$ cat config.mk
export PLATFORM = asap7
export DESIGN_NAME = rr_stream_mux
export DESIGN_NICKNAME = d
export VERILOG_FILES = /design/src/rtl/rr_stream_mux.sv
export SDC_FILE = /design/constraint.sdc
export NUM_CORES = 1
export LEC_CHECK = 0
export BUFFER_PORTS_ARGS = -buffer_cell BUFx2_ASAP7_75t_R
export CORE_MARGIN = 1.2
export CORE_UTILIZATION = 46
export CORNER = TC
export DETAILED_ROUTE_END_ITERATION = 7
export PLACE_DENSITY = 0.83
export SYNTH_ARGS = -nofsm -noshare
export SYNTH_HDL_FRONTEND = slang
export SYNTH_SLANG_ARGS = --single-unit
$ cat constraint.sdc
# times in ps, capacitances in fF
create_clock -name clk -period 370 [get_ports clk]
set_input_delay 74 -clock clk [delete_from_list [all_inputs] [get_ports clk]]
set_output_delay 74 -clock clk [all_outputs]
set_load 1 [all_outputs]
$ cat src/rtl/rr_stream_mux.sv
`default_nettype none
// ============================================================================
// Module      : rr_stream_mux
// Description : Packet-aware stream multiplexer. Selects one of NCH input
//               streams, either by a fixed index (mode=0) or round-robin
//               (mode=1), and forwards its beats through a one-entry output
//               register. Once the first beat of a multi-beat packet is
//               accepted, the channel stays locked until its last beat.
// Ports       : clk, rst_n          - clock, asynchronous active-low reset
//               mode, sel           - arbitration mode / fixed channel index
//               in_data/valid/last  - packed per-channel input streams
//               in_ready            - per-channel accept (one-hot or zero)
//               out_data/valid/last - registered output beat
//               out_ready           - downstream accept
//               grant               - channel currently owning the output
//               busy                - a packet is locked
// Revision    : 1.0 - initial release
// ============================================================================
module rr_stream_mux #(
    parameter  int NCH = 4,
    parameter  int W   = 8,
    localparam int SW  = (NCH > 1) ? $clog2(NCH) : 1
) (
    input  logic             clk,
    input  logic             rst_n,
    input  logic             mode,
    input  logic [SW-1:0]    sel,
    input  logic [NCH*W-1:0] in_data,
    input  logic [NCH-1:0]   in_valid,
    input  logic [NCH-1:0]   in_last,
    output logic [NCH-1:0]   in_ready,
    output logic [W-1:0]     out_data,
    output logic             out_valid,
    output logic             out_last,
    input  logic             out_ready,
    output logic [SW-1:0]    grant,
    output logic             busy
);

    localparam logic [0:0] S_IDLE   = 1'b0;
    localparam logic [0:0] S_LOCKED = 1'b1;

    logic [0:0]    r_state;
    logic [SW-1:0] r_grant;
    logic [W-1:0]  r_out_data;
    logic          r_out_valid;
    logic          r_out_last;

    logic          w_slot_free;
    logic          w_has;
    logic [SW-1:0] w_cand;
    logic [W-1:0]  w_beat;
    logic          w_beat_last;
    logic          w_cand_valid;
    logic          w_xfer;

    assign w_slot_free = !r_out_valid || out_ready;

    // Candidate selection. While locked, the owner is the only candidate and
    // is offered ready regardless of its valid, so a stalled packet keeps
    // its claim on the output.
    always_comb begin
        w_has  = 1'b0;
        w_cand = r_grant;
        if (r_state == S_LOCKED) begin
            w_has = 1'b1;
        end else if (!mode) begin
            // An out-of-range sel matches no channel and yields no candidate.
            for (int i = 0; i < NCH; i++) begin
                if (sel == SW'(i) && in_valid[i]) begin
                    w_has  = 1'b1;
                    w_cand = SW'(i);
                end
            end
        end else begin
            // Search starts just after the last owner and wraps, so the
            // previous owner has the lowest priority on the next packet.
            for (int k = 1; k <= NCH; k++) begin
                for (int i = 0; i < NCH; i++) begin
                    if (!w_has && in_valid[i] &&
                        (((int'(r_grant) + k) % NCH) == i)) begin
                        w_has  = 1'b1;
                        w_cand = SW'(i);
                    end
                end
            end
        end
    end

    always_comb begin
        w_beat       = '0;
        w_beat_last  = 1'b0;
        w_cand_valid = 1'b0;
        in_ready     = '0;
        for (int i = 0; i < NCH; i++) begin
            if (w_cand == SW'(i)) begin
                w_beat       = in_data[i*W +: W];
                w_beat_last  = in_last[i];
                w_cand_valid = in_valid[i];
                in_ready[i]  = w_has && w_slot_free;
            end
        end
    end

    assign w_xfer = w_has && w_slot_free && w_cand_valid;

    always_ff @(posedge clk or negedge rst_n) begin
        if (!rst_n) begin
            r_state     <= S_IDLE;
            r_grant     <= SW'(NCH - 1);
            r_out_data  <= '0;
            r_out_valid <= 1'b0;
            r_out_last  <= 1'b0;
        end else if (w_xfer) begin
            r_out_data  <= w_beat;
            r_out_last  <= w_beat_last;
            r_out_valid <= 1'b1;
            r_grant     <= w_cand;
            r_state     <= w_beat_last ? S_IDLE : S_LOCKED;
        end else if (out_ready) begin
            r_out_valid <= 1'b0;
        end
    end

    assign out_data  = r_out_data;
    assign out_valid = r_out_valid;
    assign out_last  = r_out_last;
    assign grant     = r_grant;
    assign busy      = (r_state == S_LOCKED);

endmodule
`default_nettype wire

==> results of run 1 <==
[synthesized netlist by cell type]
library cell  number  area (um2)
AND2x2             6       0.525
AND3x1            19        1.66
AND4x1             2       0.204
AO211x2            1       0.233
AO21x1            18        1.57
AO221x1           14        2.04
AO22x1             1       0.131
AO22x2             1       0.146
AO31x2             9        2.10
AO32x1             2       0.233
AO32x2             1       0.131
AOI211x1           3       0.525
AOI21x1            1       0.117
AOI221x1          10        2.04
AOI22x1            2       0.292
BUFx12f            1       0.262
BUFx2             11       0.802
BUFx3              1      0.0875
BUFx6f             5       0.729
DFFASRHQNx1       13        4.93
INVx1             15       0.656
INVx2              1      0.0583
INVx3              2       0.146
NAND2x1            7       0.612
NAND3x1            1       0.160
NOR2x1             2       0.175
NOR3x1             1       0.160
OA211x2            1       0.117
OA21x2             8       0.816
OA22x2             1       0.146
OA31x2             1       0.219
OAI21x1            4       0.467
OR2x2              2       0.175
OR3x1             11       0.962
OR4x1              1       0.102
OR5x1              1       0.117
TIEHIx1            1      0.0437
[per-layer routing]
metal  vias to the layer above  track usage, %  share of wire, %
M3                         149            16.1                48
M2                        1145            15.9                34
M4                          43            1.95                10
M6                           0               0                 0
M5                           0            3.54               6.8
M1                         863               -                 -
M7                           -               0                 0
[worst paths after layout]
kind	startpoint	to	depth (start not counted)
min	rst_n	out_last	1
min reg2reg	out_valid	out_valid	1
min in group clk	out_ready	out_valid	2
max in group asynchronous	rst_n	grant[0]	1
max reg2reg	grant[0]	out_data[2]	10
max	grant[0]	in_ready[1]	8
[state kept, by name (all words and copies together) (netlist names)]
name / cells
out_data: 8
grant: 2
busy: 1
out_last: 1
out_valid: 1
[cell families after synthesis]
family,count (synthesis)
AOI/OAI and AO/OA,78
buffers and inverters,36
DFF,13
other,1
and+or+nand+nor,53
[worst register-to-register path: cells and delay by family, from the launching register on]
kind / cells / stage delay [ps]
buffers and inverters: 4 / 93
DFF: 1 / 62
AOI/OAI and AO/OA: 6 / 186
[power breakdown]
group	total, mW	switching [mW]	internal [mW]
Clock	0.0235	0.0126	0.0110
Combinational	0.509	0.257	0.252
Sequential	0.0939	0.0170	0.0769
Total	0.626	0.287	0.339
[final cells by class]
type	instances	share of cell area [%]
Tap cell	52	4.75
Timing Repair Buffer	91	23.1
Sequential cell	13	15.4
Inverter	18	2.74
Tie cell	13	1.78
Multi-Input combinational cell	131	51.3
Clock buffer	4	0.914
[timing repair]
item                                    4_1_cts  5_1_grt
hold endpoints to repair                      0        0
setup buffers                                 8        3
pin swaps                                     5        1
resized for setup                             4        5
endpoints found under the setup margin        4        4
==> results.yml, run 1 <==
timing:
  max_freq_mhz: 2700
  setup_violations: 1
  slew_headroom_pct: 81.7
  slew_violations: 0
  setup_tns_ps: -0.837
  finClkSkew_ps: 2.71
  fin_crit_sh_pct: 100
  rsz0062_at_grt: "yes"
  hold_viol_final: 0
  worst_pin_slew_ps: 58.5
  timing.hold.ws_ps: 31.7
  period_needed_ps: 371
  finalWorstSetupSlack_ps: -0.837
routing:
  drt_first_pass_iters: 3
  vias: 2200
  avgViaCountPerCell: 6.83
  m3WireLength_um: 283
  postRouteAntennaNets: 0
  first_iter_violations: 60
  wl_per_cell_um: 1.82
  wl_m4_um: 59
  wl_um: 585
  drt-m2-wl_um: 201
  drc_errors: 0
yosys:
  synth-seq-area-share_pct: 20.6
  synth_area_um2: 23.9
  synth_xor_area_share_pct: 0
  ys_seq_elements: 13
  synth_adder_area_share_pct: 0
  synth_warnings: 1
  synth_compound_area_share_pct: 47.4
  syn-mean-instance-area_um2: 0.132
  synth_comb_area_leader: "compound AO/OA/AOI/OAI gates"
  synthSimpleGateAreaFrac_pct: 20.3
  synth_cells: 181
  yosysUniqueCellTypes: 37
min_path:
  hold_path_class: "in2async"
cells_and_area:
  fillerInstances: 298
  final_cells: 322
  final_area_um2: 31.9
  seq_area_um2: 4.93
  final_net_count: 317
  final_util_pct: 63.8
  antenna_cells: 0
  syn_to_final_growth_pct: 33.6
  multiInputGateArea_um2: 16.4
  layout_commonest_cell: "BUFx2"
  layout_common_cells: "62 x BUFx2, 28 x BUFx3, 19 x AND3x1"
  drive_above_1_share_pct: 48.5
global_route:
  grt_usage_pct: 7.73
  grt_pass1_wl_um: 912
  grt_max_degree: 21
  grt_overflow: 0
  grt_pass1_vias: 2049
cts:
  htree_levels: 1
  clock_path_buffers: 2
  clk_latency_ps: 41
  cts_sinks: 13
  clock-root-buffer: "BUFx2"
  holdBufCountCts: 0
  numCtsBuffers: 3
  cts_tree: "done"
  clkSlewWorstSetupHoldPaths_ps: 23
worst_setup_path:
  cp.buffers_inverters: 3
  cp_max_fo: 7
  r2r_slack_ps: 13
  cp_data_arrival_time_ps: 297
  path_common_cell: "AND3x1"
  critical-path-top-delay-family: "simple AND/OR/NAND/NOR gates"
  end_kind: "output port"
  slowest_stage: "DFFASRHQNx1"
  crit_chain: "BUFx6f > BUFx4f > OR3x1 > AND3x1 > NAND3x1 > AND2x2 > AND3x1 > BUFx3"
  crit_required_ps: 296
  critPathMaxStageDelay_ps: 62
  cp-start-kind: "flip-flop"
  worstSetupPathType: "reg2out"
pwr:
  irDropWorstVdd_uv: 5190
  powerDensity_nw_per_um2: 19600
  leakage_nw: 21.8
  power_uw: 626
die:
  core_area_um2: 50.0
  die_area_um2: 92.3
  rows: 26
  die_h_um: 9.61
  die_w_um: 9.61
  start_util_pct: 47.8
  ios: 63
placement:
  place_area_um2: 30.2
  post-place-cells: 307
  finalWeightedCongestion: 0.507
  post-dp-hpwl_um: 500
  pre_cts_ws_ps: 3.87
  io_buffers: 62
outcome:
  violations: "negative setup slack"
  status: "complete, but fails checks"
flow_run:
  max_cap_violations: 0
Note: power is estimated with default switching activity, not from simulation.
==> inputs of run 2 (changes only) <==
--- a/config.mk
+++ b/config.mk
@@ -6,11 +6,15 @@
 export NUM_CORES = 1
 export LEC_CHECK = 0
 export BUFFER_PORTS_ARGS = -buffer_cell BUFx2_ASAP7_75t_R
+export CELL_PAD_IN_SITES_DETAIL_PLACEMENT = 0
+export CELL_PAD_IN_SITES_GLOBAL_PLACEMENT = 1
 export CORE_MARGIN = 1.2
-export CORE_UTILIZATION = 46
+export CORE_UTILIZATION = 40
 export CORNER = TC
+export CTS_CLUSTER_SIZE = 20
 export DETAILED_ROUTE_END_ITERATION = 7
-export PLACE_DENSITY = 0.83
+export PLACE_DENSITY = 0.91
+export SETUP_SLACK_MARGIN = 40.0
 export SYNTH_ARGS = -nofsm -noshare
 export SYNTH_HDL_FRONTEND = slang
 export SYNTH_SLANG_ARGS = --single-unit
==> results.yml, run 2 (synthesized netlist as in run 1, its figures left out) <==
routing:
  postRouteAntennaNets: 0
  avgViaCountPerCell: 6.86
  drc_errors: 0
  wl_per_cell_um: 1.88
  drt_first_pass_iters: 4
  vias: 2278
  first_iter_violations: 75
  wl_um: 623
placement:
  post-place-cells: 311
  finalWeightedCongestion: 0.540
  io_buffers: 62
  post-dp-hpwl_um: 502
  place_area_um2: 30.4
global_route:
  grt_pass1_wl_um: 936
  grt_pass1_vias: 2069
  grt_overflow: 0
  grt_max_degree: 21
  grt_usage_pct: 7.06
timing:
  timing.hold.ws_ps: 31.2
  fin_crit_sh_pct: 101
  rsz0062_at_grt: "yes"
  slew_headroom_pct: 82.0
  slew_violations: 0
  finalWorstSetupSlack_ps: -2.42
  finClkSkew_ps: 2.97
  max_freq_mhz: 2690
  period_needed_ps: 372
  setup_violations: 2
  worst_pin_slew_ps: 57.5
  setup_tns_ps: -3.54
  hold_viol_final: 0
cts:
  clock-root-buffer: "BUFx2"
  clock_path_buffers: 2
  clkSlewWorstSetupHoldPaths_ps: 23
  htree_levels: 1
  clk_latency_ps: 41
  cts_tree: "done"
  numCtsBuffers: 3
  cts_sinks: 13
outcome:
  status: "complete, but fails checks"
  violations: "negative setup slack"
cells_and_area:
  drive_above_1_share_pct: 50.7
  layout_common_cells: "62 x BUFx2, 32 x BUFx3, 18 x AND3x1, 18 x AO21x1"
  syn_to_final_growth_pct: 37.1
  antenna_cells: 0
  layout_commonest_cell: "BUFx2"
  largest_register_ffs: 8
  final_net_count: 323
  final_cells: 332
  final_area_um2: 32.8
die:
  die_h_um: 10.1
  start_util_pct: 41.2
  die_area_um2: 103
  core_area_um2: 58.0
  ios: 63
  die_w_um: 10.1
  rows: 28
worst_setup_path:
  cp_data_arrival_time_ps: 298
  worstSetupPathType: "reg2out"
  crit_required_ps: 296
  cp-start-kind: "flip-flop"
  end_kind: "output port"
  cp_max_fo: 7
pwr:
  power_uw: 662
  leakage_nw: 22.7
  powerDensity_nw_per_um2: 20200
  irDropWorstVdd_uv: 5470
min_path:
  hold_path_class: "in2async"
flow_run:
  max_cap_violations: 0
## run 2: cell types whose count changed in the layout (fill, tap and decap cells not counted)
cell	before	now
BUFx4f	1	0
AO32x1	2	1
AO22x2	1	2
INVx3	1	2
AND3x2	0	1
AND3x1	19	18
BUFx6f	4	6
AO32x2	1	2
BUFx3	28	32
INVx1	15	14
## run 2: what timing repair did
action,in CTS,in global routing
hold endpoints to repair,0,0
hold buffers,0,0
gates resized for setup,13,5
pin swaps,7,5
setup buffers,10,4
gates cloned,1,2
endpoints found under the setup margin,15,17
## run 2: path summary, 6_finish.rpt
kind / startpoint / to / slack (ps) / depth (start not counted)
max: grant[0] / in_ready[0] / -2 / 8
max reg2reg: grant[0] / out_data[5] / 15 / 10
min: rst_n / busy / 31 / 1
max in group asynchronous: rst_n / grant[0] / 301 / 1
min in group clk: out_ready / out_valid / 40 / 2
min reg2reg: out_valid / out_valid / 60 / 1
## run 2: through the flow
| step | utilization (%) | setup WS [ps] |
|---|---|---|
| 6_report | 56.5 | -2.42 |
| 5_1_grt | 56.5 | -10.8 |
| 4_1_cts | 55.4 | -0.0850 |
| 3_5_place_dp | 52.4 | 1.06 |
| 3_3_place_gp | 52.4 | 5.16 |
| 2_1_floorplan | - | 29.0 |
## run 2: area by class of cell
cell class | count | area (um2)
fill | 332 | 25.2
multi-input combinational | 132 | 16.5
timing repair buffer | 96 | 7.90
sequential | 13 | 4.93
tap | 56 | 1.63
inverter | 18 | 0.904
tie | 13 | 0.569
clock buffer | 4 | 0.292
## run 2: routing by layer
layer | vias up | global-route usage, % | wire length, um | part of all wire, %
M6 | 0 | 0 | 0 | 0
M7 | - | 0 | 0 | 0
M4 | 51 | 1.57 | 58 | 9.3
M2 | 1191 | 15.0 | 221 | 35
M1 | 878 | - | - | -
M3 | 158 | 14.3 | 298 | 48
M5 | 0 | 3.35 | 45 | 7.2
## run 2: report_power, final
group | switching [mW] | internal [mW]
logic | 0.269 | 0.275
clock network | 0.0125 | 0.0110
registers | 0.0180 | 0.0769
total | 0.299 | 0.363
## run 2: worst max-delay path: stages (launching register included)
cell and delay, ps:
DFFASRHQNx1 61, BUFx6f 23, INVx4 9, AO221x1 32, AOI221x1 23, AO211x2 36, AND2x4 23, AND3x1 27
BUFx3 19
==> inputs of run 3 (changes only) <==
--- a/config.mk
+++ b/config.mk
@@ -6,6 +6,7 @@
 export NUM_CORES = 1
 export LEC_CHECK = 0
 export BUFFER_PORTS_ARGS = -buffer_cell BUFx2_ASAP7_75t_R
+export CAP_MARGIN = 20
 export CELL_PAD_IN_SITES_DETAIL_PLACEMENT = 0
 export CELL_PAD_IN_SITES_GLOBAL_PLACEMENT = 1
 export CORE_MARGIN = 1.2
@@ -14,6 +15,7 @@
 export CTS_CLUSTER_SIZE = 20
 export DETAILED_ROUTE_END_ITERATION = 7
 export PLACE_DENSITY = 0.91
+export RECOVER_POWER = 100
 export SETUP_SLACK_MARGIN = 40.0
 export SYNTH_ARGS = -nofsm -noshare
 export SYNTH_HDL_FRONTEND = slang
==> results.yml, run 3 (synthesized netlist as in run 1, its figures left out) <==
cts:
  holdBufCountCts: 0
  clock-root-buffer: "BUFx2"
  clock_path_buffers: 2
  clk_latency_ps: 41
  htree_levels: 1
  cts_tree: "done"
  numCtsBuffers: 3
  cts_sinks: 13
  clkSlewWorstSetupHoldPaths_ps: 22
timing:
  period_needed_ps: 373
  rsz0062_at_grt: "yes"
  fin_crit_sh_pct: 101
  slew_violations: 0
  finalWorstSetupSlack_ps: -2.96
  hold_viol_final: 0
  slew_headroom_pct: 82.0
  timing.hold.ws_ps: 31.3
  finClkSkew_ps: 2.85
  worst_pin_slew_ps: 57.6
  max_freq_mhz: 2680
  setup_violations: 2
die:
  die_w_um: 10.1
  rows: 28
  die_area_um2: 103
  ios: 63
  start_util_pct: 41.2
  core_area_um2: 58.0
  die_h_um: 10.1
placement:
  post-place-cells: 311
  pre_cts_ws_ps: 1.06
  place_area_um2: 30.4
  finalWeightedCongestion: 0.540
  io_buffers: 62
  post-dp-hpwl_um: 502
min_path:
  hold_path_class: "in2async"
cells_and_area:
  final_net_count: 323
  final_util_pct: 56.5
  drive_above_1_share_pct: 50.7
  antenna_cells: 0
  final_cells: 332
  final_area_um2: 32.7
  syn_to_final_growth_pct: 37.0
  largest_register_ffs: 8
  layout_common_cells: "63 x BUFx2, 31 x BUFx3, 18 x AND3x1, 18 x AO21x1"
  fillerInstances: 333
  layout_commonest_cell: "BUFx2"
worst_setup_path:
  critical-path-top-delay-family: "compound AO/OA/AOI/OAI gates"
  crit_chain: "BUFx6f > INVx4 > AO221x1 > AOI221x1 > AO211x2 > AND2x4 > AND3x1 > BUFx3"
  worstSetupPathType: "reg2out"
  end_kind: "output port"
  crit_required_ps: 296
  cp_max_fo: 7
  cp.buffers_inverters: 3
  cp_data_arrival_time_ps: 299
  critPathMaxStageDelay_ps: 61
  slowest_stage: "DFFASRHQNx1"
  cp-start-kind: "flip-flop"
pwr:
  leakage_nw: 22.6
  powerDensity_nw_per_um2: 20200
  irDropWorstVdd_uv: 5480
routing:
  wl_per_cell_um: 1.89
  drc_errors: 0
  vias: 2290
  first_iter_violations: 75
  avgViaCountPerCell: 6.90
  drt_first_pass_iters: 4
  wl_um: 626
  postRouteAntennaNets: 0
global_route:
  grt_pass1_vias: 2069
  grt_usage_pct: 7.06
  grt_overflow: 0
  grt_max_degree: 21
  grt_pass1_wl_um: 936
flow_run:
  max_cap_violations: 0
outcome:
  status: "complete, but fails checks"
  violations: "negative setup slack"
==> run 3: changes by cell type in the layout (fill, tap and decap cells not counted) <==
| cell | delta |
|---|---|
| BUFx2 | +1 |
| BUFx3 | -1 |
==> run 3: routing by layer <==
| layer | track usage [%] | vias to the layer above | wire (um) |
|---|---|---|---|
| M4 | 1.57 | 53 | 58 |
| M5 | 3.35 | 0 | 46 |
| M7 | 0 | - | 0 |
| M3 | 14.3 | 163 | 302 |
| M6 | 0 | 0 | 0 |
| M2 | 15.0 | 1196 | 219 |
| M1 | - | 878 | - |
==> run 3: final timing paths <==
| kind | from | end | slack, ps | depth (start not counted) |
|---|---|---|---|---|
| max | grant[0] | in_ready[0] | -3 | 8 |
| min | rst_n | out_valid | 31 | 1 |
| max reg2reg | grant[0] | out_data[0] | 14 | 10 |
| min reg2reg | out_valid | out_valid | 60 | 1 |
| max in group asynchronous | rst_n | grant[0] | 301 | 1 |
| min in group clk | out_ready | out_valid | 41 | 2 |
==> run 3: per-stage QoR <==
| step | power, mW | TNS [ps] |
|---|---|---|
| detailed placement | 0.562 | 0 |
| finish | 0.662 | -3.88 |
| CTS | 0.630 | -0.0850 |
| global route | 0.686 | -35.3 |
| floorplan | 0.503 | 0 |
| global placement | 0.557 | 0 |
==> run 3: cell type report <==
class	instances	area (um2)	share of cell area, %
Sequential cell	13	4.93	15.0
Tap cell	56	1.63	4.99
Inverter	18	0.904	2.76
Clock buffer	4	0.292	0.890
Multi-Input combinational cell	132	16.5	50.5
Timing Repair Buffer	96	7.89	24.1
Tie cell	13	0.569	1.74
==> run 3: timing repair <==
| item | 4_1_cts | 5_1_grt |
|---|---|---|
| pin swaps | 7 | 5 |
| endpoints found under the setup margin | 15 | 17 |
| cloned | 1 | 2 |
| gates resized for setup | 13 | 5 |
| setup buffers | 10 | 4 |
==> run 3: worst register-to-register path, stage delays in order (launching register included) <==
cell         delay (ps)
DFFASRHQNx1          62
BUFx6f               25
INVx4                12
AO221x1              29
AOI221x1             23
AO211x2              37
BUFx3                23
AO32x2               48
BUFx6f               29
AOI221x1             20
AO31x2               30
==> run 3: report_power, final <==
group / switching, mW / internal (mW)
sequential: 0.0179 / 0.0769
combinational: 0.269 / 0.274
clock: 0.0124 / 0.0110
